==> config.mk <==
export PLATFORM = ihp-sg13g2
export DESIGN_NAME = multiplexer2to1_round_robin_feeder
export DESIGN_NICKNAME = d
export VERILOG_FILES = /design/src/rtl/multiplexer2to1_round_robin_feeder_pkg.sv /design/src/rtl/multiplexer2to1_round_robin_feeder_input_holding_register.sv /design/src/rtl/multiplexer2to1_round_robin_feeder.sv
export SDC_FILE = /design/constraint.sdc
export NUM_CORES = 1
export LEC_CHECK = 0
export BUFFER_PORTS_ARGS = -buffer_cell sg13g2_buf_4
export CAP_MARGIN = 30
export CELL_PAD_IN_SITES_DETAIL_PLACEMENT = 1
export CELL_PAD_IN_SITES_GLOBAL_PLACEMENT = 1
export CORE_AREA = 20 20 83 86
export CTS_CLUSTER_SIZE = 5
export DETAILED_ROUTE_END_ITERATION = 10
export DIE_AREA = 0 0 103 106
export PLACE_DENSITY_LB_ADDON = 0.08
export SYNTH_ARGS = -nofsm -noshare
export SYNTH_HDL_FRONTEND = slang
export SYNTH_SLANG_ARGS = --single-unit
==> constraint.sdc <==
create_clock -name clock -period 2.31 [get_ports clock]
set_clock_uncertainty 0.05 [all_clocks]
set_input_delay 0.462 -clock clock [delete_from_list [all_inputs] [get_ports clock]]
set_output_delay 0.462 -clock clock [all_outputs]
set_load 0.005 [all_outputs]
==> src/rtl/multiplexer2to1_round_robin_feeder_pkg.sv <==
// multiplexer2to1_round_robin_feeder_pkg: shared FSM encodings and channel count for the feeder
package multiplexer2to1_round_robin_feeder_pkg;
  localparam int CHANNEL_COUNT = 2;
  typedef enum logic [1:0] {IDLE = 2'd0, GRANT0 = 2'd1, GRANT1 = 2'd2} state_t;
  function automatic state_t grant_state(input logic ch);
    return ch ? GRANT1 : GRANT0;
  endfunction
endpackage

==> src/rtl/multiplexer2to1_round_robin_feeder_input_holding_register.sv <==
// multiplexer2to1_round_robin_feeder_input_holding_register: one-entry data+last buffer with full flag
module multiplexer2to1_round_robin_feeder_input_holding_register #(
  parameter int DATA_WIDTH = 1
) (
  input  logic                  clock,
  input  logic                  reset,
  input  logic                  valid,
  input  logic [DATA_WIDTH-1:0] data,
  input  logic                  last,
  input  logic                  pop,
  output logic                  ready,
  output logic                  full,
  output logic [DATA_WIDTH-1:0] held_data,
  output logic                  held_last
);
  logic push;
  assign ready = ~full | pop;
  assign push = valid & ready;
  always_ff @(posedge clock) begin
    if (reset) begin
      full <= 1'b0;
      held_data <= '0;
      held_last <= 1'b0;
    end else begin
      if (push) begin
        held_data <= data;
        held_last <= last;
      end
      full <= push | (full & ~pop);
    end
  end
endmodule

==> src/rtl/multiplexer2to1_round_robin_feeder.sv <==
// multiplexer2to1_round_robin_feeder: buffers two channels and grants them round-robin with burst lock
module multiplexer2to1_round_robin_feeder
  import multiplexer2to1_round_robin_feeder_pkg::*;
#(
  parameter int DATA_WIDTH    = 1,
  parameter int BURST_LENGTH  = 4,
  parameter int COUNTER_WIDTH = 2
) (
  input  logic                    clock,
  input  logic                    reset,
  input  logic [1:0]              input_valid,
  output logic [1:0]              input_ready,
  input  logic [2*DATA_WIDTH-1:0] input_data,
  input  logic [1:0]              input_last,
  output logic [2*DATA_WIDTH-1:0] held_data,
  output logic                    selection,
  output logic                    output_valid,
  input  logic                    output_ready,
  output logic                    output_last,
  output logic                    busy
);
  state_t state, state_next;
  logic last_grant;
  logic [COUNTER_WIDTH-1:0] beat_count;
  logic [CHANNEL_COUNT-1:0] full, held_last;
  logic granted, pop, release_grant;
  assign granted = state == GRANT1;
  assign pop = output_valid & output_ready;
  assign release_grant = pop & (held_last[granted] | beat_count == COUNTER_WIDTH'(BURST_LENGTH - 1));
  for (genvar i = 0; i < CHANNEL_COUNT; i++) begin : g_hold
    multiplexer2to1_round_robin_feeder_input_holding_register #(.DATA_WIDTH(DATA_WIDTH)) u_hold (
      .clock     (clock),
      .reset     (reset),
      .valid     (input_valid[i]),
      .data      (input_data[i*DATA_WIDTH +: DATA_WIDTH]),
      .last      (input_last[i]),
      .pop       (pop & (selection == 1'(i))),
      .ready     (input_ready[i]),
      .full      (full[i]),
      .held_data (held_data[i*DATA_WIDTH +: DATA_WIDTH]),
      .held_last (held_last[i])
    );
  end
  always_ff @(posedge clock) begin
    if (reset) begin
      state <= IDLE;
      selection <= 1'b0;
      last_grant <= 1'b1;
      beat_count <= '0;
    end else begin
      state <= state_next;
      if (state_next != IDLE && state_next != state) selection <= state_next == GRANT1;
      if (release_grant) last_grant <= granted;
      beat_count <= (state == IDLE || release_grant) ? '0 : beat_count + COUNTER_WIDTH'(pop);
    end
  end
  // Without a release the grant holds even with an empty register: packet lock
  always_comb begin
    state_next = state;
    if (state == IDLE)
      state_next = &full ? grant_state(~last_grant) : full[0] ? GRANT0 : full[1] ? GRANT1 : IDLE;
    else if (release_grant)
      state_next = full[~granted] ? grant_state(~granted) : IDLE;
  end
  always_comb begin
    output_valid = (state != IDLE) & full[granted];
    output_last = output_valid & held_last[granted];
    busy = state != IDLE;
  end
endmodule

==> results of run 1 <==
==> final cells by class <==
class	count	area, µm²
clock buffer	3	27.2
fill	276	2210
inverter	7	38.1
tie	12	87.1
sequential	12	588
timing repair buffer	18	247
multi-input combinational	61	577
==> cell families (layout without fill, tap and decap cells) <==
logic type / count (synthesis) / in the layout / synth area share
other: 1 / 12 / 0.00571
multiplexers: 2 / 2 / 0.0314
AO/OA/AOI/OAI: 25 / 25 / 0.196
flip-flops: 12 / 12 / 0.463
buffers and inverters: 13 / 28 / 0.0771
AND/OR/NAND/NOR: 34 / 34 / 0.227
==> critical path, cell delays in order <==
cell	delay, ns
buf_4	0.07
nand2b_1	0.05
o21ai_1	0.23
buf_4	0.17
==> report_power, final <==
part / internal [mW] / switching, mW
clock: 0.0261 / 0.0447
sequential: 0.289 / 0.00869
combinational: 0.0338 / 0.0277
==> worst min-delay path by stage <==
stage | slack [ns] | endpoint | startpoint | cells past startpoint
after detailed placement | 0.24 | g_hold[0].u_hold.held_last | g_hold[0].u_hold.held_last | 2
after CTS | 0.26 | g_hold[0].u_hold.held_last | g_hold[0].u_hold.held_last | 2
after floorplan | 0.23 | g_hold[0].u_hold.held_data | g_hold[0].u_hold.held_data | 2
final | 0.26 | g_hold[0].u_hold.held_data | g_hold[0].u_hold.held_data | 2
after global routing | 0.29 | g_hold[0].u_hold.held_last | g_hold[0].u_hold.held_last | 2
after global placement | 0.24 | g_hold[0].u_hold.held_data | g_hold[0].u_hold.held_data | 2
==> per-layer routing <==
metal,up-vias,share of wire,track usage
Metal4,0,0.026,0
Metal2,281,0.50,0.0920
Metal3,13,0.47,0.0543
Metal1,338,-,-
Metal5,-,0,0
==> layout by cell type, fill, tap and decap left out, drive strengths merged <==
cell type / count
a21oi: 13
a22oi: 1
nor3: 2
nand2b: 3
and2: 3
nor2b: 4
o21ai: 6
dfrbpq: 12
tiehi: 12
a221oi: 1
buf: 21
nand2: 11
mux2: 2
nand3b: 1
inv: 7
a21o: 4
nor2: 5
nand3: 5
==> registers in the layout (all words and copies together) (netlist names) <==
register and cells:
g_hold.u_hold.held_data 2, last_grant 1, state 2, g_hold.u_hold.held_last 2, beat_count 2, selection 1, g_hold.u_hold.full 2
==> impl_results.md, run 1 <==
* Seq/Total Area, Yosys at 0.463
* Final Net Count at 124
* Synthesized cell area at 1270 µm²
* 1st-pass router iterations at 4
* Die Footprint at 10900 µm²
* Rows at 16
* Cells after DPL at 110
* Hold-fix buffers at CTS at 0
* Metal3 routed WL at 1140 µm
* Seq cells post-synth at 12
* F_max at 670 MHz
* Die height at 106 µm
* Most frequent cell after synthesis: a21oi_1
* Initial antenna violation count at 0
* Clock root cell: buf_2
* Tap Cells at 0
* Worst-Skew Late Latency at 0.17 ns
* Synth top area cells: dfrbpq_1 46%, a21oi_1 9.3%, nand2_1 6.3%, o21ai_1 4.3%, a21o_1 4.0%
* Num CTS Buffers at 3
* CTS-repair resized insts at 0
* FF-to-FF Start: state[0]
* Critical Path RT at 1.80 ns
* Largest net degree at the start of global routing at 9
* Synth area leader: dfrbpq_1
* GRT Resource Usage Total at 0.0352
* Placer Congestion at 0.511
* Worst-margin pin slew at 0.320 ns
* Finished Cell Area at 1560 µm²
* DRC at 0
* Wl on Metal2 at 1210 µm
* Hold Path Class: reg2reg
* Clk sinks at 12
* Top-area cell type share of the netlist area at 0.463
* Critical Path End: input_ready[0]
* Crit path time final at 1.49 ns
* Vias/cell at 5.59
* Peak supply drop at 2.66 mV
* Final number of max-transition violations at 0
* Post-route insts no fill at 113
* Total global routing overflow at 0
* H-tree levels at 1
* WHS at 0.261 ns
* Design Power at 0.430 mW
* CP max FO at 5
* Final ANT Viol Nets at 0
* Final Hold Viols at 0
* CP Launch Type: primary input
* Post-CTS setup buffer count at 0
* I/O Pins at 17
* CP arrival at 0.98 ns
* Global-route wire length before repair at 4110 µm
* Pins over their fanout limit at 0
* Worst-path clk slew at 0.07 ns
* DRT iter0 DRCs at 21
* RSZ-0062 raised after global routing: false
* Antenna Cells at 0
* Area growth, synth to finish at 23.1%
* Number of I/O port buffers at 16
* Final period util at 0.646
* Status: completed
* Vias at 632
* LEAKAGE at 135 nW
* Dpl hpwl at 1940 µm
* Final setup viols at 0
* Mean Syn Cell Area at 14.6 µm²
* Setup crit end kind: output port
* CORE AREA at 3770 µm²
* Setup CP Type: in2out
* CTS tree: done
* Routed WL at 2420 µm
* Total negative slack at 0 ns
* Share of cells above drive strength 1 at 0.195
* Wire per inst at 21.4 µm
* Post-Synthesis Cells at 87
* DP Area at 1540 µm²
* Top cells by count, synth: 13 x a21oi_1, 12 x dfrbpq_1, 11 x nand2_1
* Max Root-Sink Buffers at 2
* Chip width at 103 µm
* Metal4 WL at 62 µm
* R2R setup slack at 0.99 ns
* R2R cell count at 6
* Dominant synthesized flop cell: dfrbpq_1
* Slew margin rel. at 0.872
* Initial Utilization at 0.337
* Warnings, synthesis at 1
* Cell variety after synth at 20
* Layout Utilization at 0.414
* Vias in the first global route at 674
* Setup WS pre-CTS at 0.822 ns
* Maxcap violations at 0
* Pwr Density at 275 nW/µm²
* Worst setup margin at 0.817 ns
* Worst setup path startpoint: output_ready
* R2R Path End: state[0]
Note: power is estimated with default switching activity, not from simulation.
==> run 2, diff against run 1 <==
--- a/config.mk
+++ b/config.mk
@@ -5,6 +5,7 @@
 export SDC_FILE = /design/constraint.sdc
 export NUM_CORES = 1
 export LEC_CHECK = 0
+export ABC_AREA = 1
 export BUFFER_PORTS_ARGS = -buffer_cell sg13g2_buf_4
 export CAP_MARGIN = 30
 export CELL_PAD_IN_SITES_DETAIL_PLACEMENT = 1
==> constraint.sdc (replaced) <==
create_clock -name clock -period 1.49 [get_ports clock]
set_clock_uncertainty 0.05 [all_clocks]
set_input_delay 0.298 -clock clock [delete_from_list [all_inputs] [get_ports clock]]
set_output_delay 0.298 -clock clock [all_outputs]
set_load 0.005 [all_outputs]
==> impl_results.md, run 2 <==
* FF-to-FF Start: state[1]
* Dominant synthesized flop cell: dfrbpq_1
* Dpl hpwl at 1890 µm (-2.5%)
* Synth top area cells: dfrbpq_1 49%, nand2_1 9.6%, nor2_1 5.4%, nand3_1 5.3%, nand3b_1 4.2%
* Synth area leader: dfrbpq_1
* Slowest CP cell: dfrbpq_1
* Final period util at 0.902
* Crit path time final at 1.34 ns
* Hold-fix buffers at CTS at 0 (unchanged)
* CP bufs+invs at 2 (unchanged)
* Seq/Total Area, Yosys at 0.486 (+0.0236)
* Rows at 16 (unchanged)
* Max incr delay on CP at 0.26 ns (+0.03 ns)
* Area growth, synth to finish at 27.5%
* F_max at 744 MHz
* CP Launch Type: register
* Maxcap violations at 0 (unchanged)
* Crit-path cells: inv_4 > nand3_1 > nand2_2 > nand2_2 > o21ai_1 > buf_4
* Seq cells post-synth at 12 (unchanged)
* Pins over their fanout limit at 0 (unchanged)
* WHS at 0.225 ns (-0.0362 ns)
* DP Area at 1490 µm² (-3.0%)
* Total negative slack at 0 ns (unchanged)
* 1st-pass router iterations at 2 (-2)
* Crit path top cell by count: nand2_2
* Die Footprint at 10900 µm² (unchanged)
* Metal3 routed WL at 1030 µm (-10%)
* CORE AREA at 3770 µm² (unchanged)
* Post-Synthesis Cells at 86 (-1.1%)
* Chip width at 103 µm (unchanged)
* Cell variety after synth at 19 (-5.0%)
* Top cells by count, synth: 16 x nand2_1, 12 x dfrbpq_1, 9 x nor2_1
* Num CTS Buffers at 3 (unchanged)
* Final ANT Viol Nets at 0 (unchanged)
* Warnings, synthesis at 1 (unchanged)
* LEAKAGE at 137 nW (+1.4%)
* Wl on Metal2 at 1260 µm (+4.4%)
* Routed WL at 2300 µm (-4.8%)
* Critical path depth at 6 (+2)
* Top-area cell type share of the netlist area at 0.486 (+0.0236)
* R2R Path End: selection
* Final number of max-transition violations at 0 (unchanged)
* Status: completed
* Wire per inst at 20.0 µm (-6.5%)
* Clock root cell: buf_2
* Worst-Skew Late Latency at 0.16 ns (about the same)
* Tap Cells at 0 (unchanged)
* H-tree levels at 1 (unchanged)
* R2R setup slack at 0.26 ns (-0.73 ns)
* Total global routing overflow at 0 (unchanged)
* Die height at 106 µm (unchanged)
* I/O Pins at 17 (unchanged)
* Largest net degree at the start of global routing at 8 (-1)
* Global-route wire length before repair at 3770 µm (-8.2%)
* Critical Path RT at 1.14 ns (-0.66 ns)
* Metal4 WL at 7 µm (-89%)
* Antenna Cells at 0 (unchanged)
* Worst-margin pin slew at 0.275 ns (-0.0446 ns)
* Initial antenna violation count at 0 (unchanged)
* Most frequent cells in the layout: 16 x nand2_1, 16 x buf_4, 12 x dfrbpq_1, 12 x tiehi, 9 x nor2_1
* Max Root-Sink Buffers at 2 (unchanged)
* CTS-repair resized insts at 0 (unchanged)
* DRC at 0 (unchanged)
* Final Net Count at 126 (+1.6%)
* Worst setup path startpoint: state[0]
* Initial Utilization at 0.320 (-0.0163)
* Placer Congestion at 0.509 (-0.51%)
* Critical Path End: input_ready[0]
* CTS tree: done
* Synthesized cell area at 1210 µm² (-4.9%)
* Final setup viols at 0 (unchanged)
* GRT Resource Usage Total at 0.0321 (-0.00308)
* RSZ-0062 raised after global routing: false
* Finished Cell Area at 1540 µm² (-1.5%)
* CP max FO at 7 (+2)
* Vias/cell at 5.02 (-10%)
* Setup CP Type: reg2out
* Vias at 577 (-8.7%)
* Number of I/O port buffers at 16 (unchanged)
* Worst-path clk slew at 0.07 ns (about the same)
* CP arrival at 1.00 ns (+0.02 ns)
* Pwr Density at 429 nW/µm² (+56%)
* Slew margin rel. at 0.890 (+0.0178)
* Setup crit end kind: output port
* DRT iter0 DRCs at 21 (unchanged)
* Share of cells above drive strength 1 at 0.226 (+0.0314)
* Clk sinks at 12 (unchanged)
* Cell family with the largest share of critical-path delay: flip-flops
* R2R cell count at 8 (+2)
* Most frequent cell after synthesis: nand2_1
* Peak supply drop at 4.77 mV (+80%)
* Vias in the first global route at 637 (-5.5%)
* Final Hold Viols at 0 (unchanged)
* Mean Syn Cell Area at 14.1 µm² (-3.8%)
* Hold Path Class: in2reg
## run 2: changes by cell type after synthesis, sizes merged, moves of 2 or more
cell / delta
a21oi: -8
nor2: +8
nand2: +7
o21ai: -4
a21o: -3
nand3b: +3
nor2b: -3
buf: -2
inv: +2
mux2: -2
nand2b: -2
nand3: +2
## run 2: what timing repair did
item / 4_1_cts / 5_1_grt
setup buffers: 1 / 2
pin swaps: 1 / 2
endpoints found under the setup margin: 1 / 2
## run 2: cell families (layout without fill, tap and decap cells)
family | count (synthesis) | in the layout | synth area share
flops | 12 | 12 | 0.486
other cells | 1 | 12 | 0.00601
compound gates | 8 | 8 | 0.0631
simple gates | 52 | 52 | 0.375
buf+inv | 13 | 31 | 0.0691
## run 2: worst min path at each step
stage                     startpoint                    end  slack [ns]  depth (start not counted)
after floorplan            selection              selection        0.24                          2
after global placement     selection              selection        0.27                          2
after detailed placement   selection              selection        0.27                          2
after CTS                      reset  g_hold[1].u_hold.full        0.22                          2
after global routing           reset               state[1]        0.22                          2
final                          reset  g_hold[1].u_hold.full        0.22                          2
## run 2: layout make-up
class	count	area, µm²
Sequential cell	12	588
Timing Repair Buffer	19	254
Tie cell	12	87.1
Clock buffer	3	27.2
Fill cell	276	2230
Inverter	9	54.4
Multi-Input combinational cell	60	530
## run 2: metrics by stage
| step | cells | utilization | total power [mW] | setup slack (ns) |
|---|---|---|---|---|
| finish | 115 | 0.408 | 0.661 | 0.146 |
| global route | 115 | 0.408 | 0.689 | 0.00434 |
| CTS | 113 | 0.404 | 0.669 | 0.0396 |
| detailed placement | 109 | 0.395 | 0.564 | 0.204 |
| global placement | 109 | 0.395 | 0.563 | 0.259 |
| floorplan | 97 | - | 0.519 | 0.418 |
## run 2: worst reg2reg max path, delay by kind of cell (launching register included)
family	cells	stage delay [ns]
and+or+nand+nor	8	0.83
DFF	1	0.25
## run 2: metal layers
metal	vias up	global-route usage	share of wire
Metal5	-	0	0
Metal4	0	0	0.0030
Metal1	331	-	-
Metal3	2	0.0504	0.45
Metal2	244	0.0828	0.55
## run 2: report_power, final
| group | internal (mW) | switching, mW | total [mW] |
|---|---|---|---|
| Sequential | 0.451 | 0.0122 | 0.463 |
| Clock | 0.0404 | 0.0643 | 0.105 |
| Combinational | 0.0489 | 0.0444 | 0.0932 |
| Total | 0.540 | 0.121 | 0.661 |
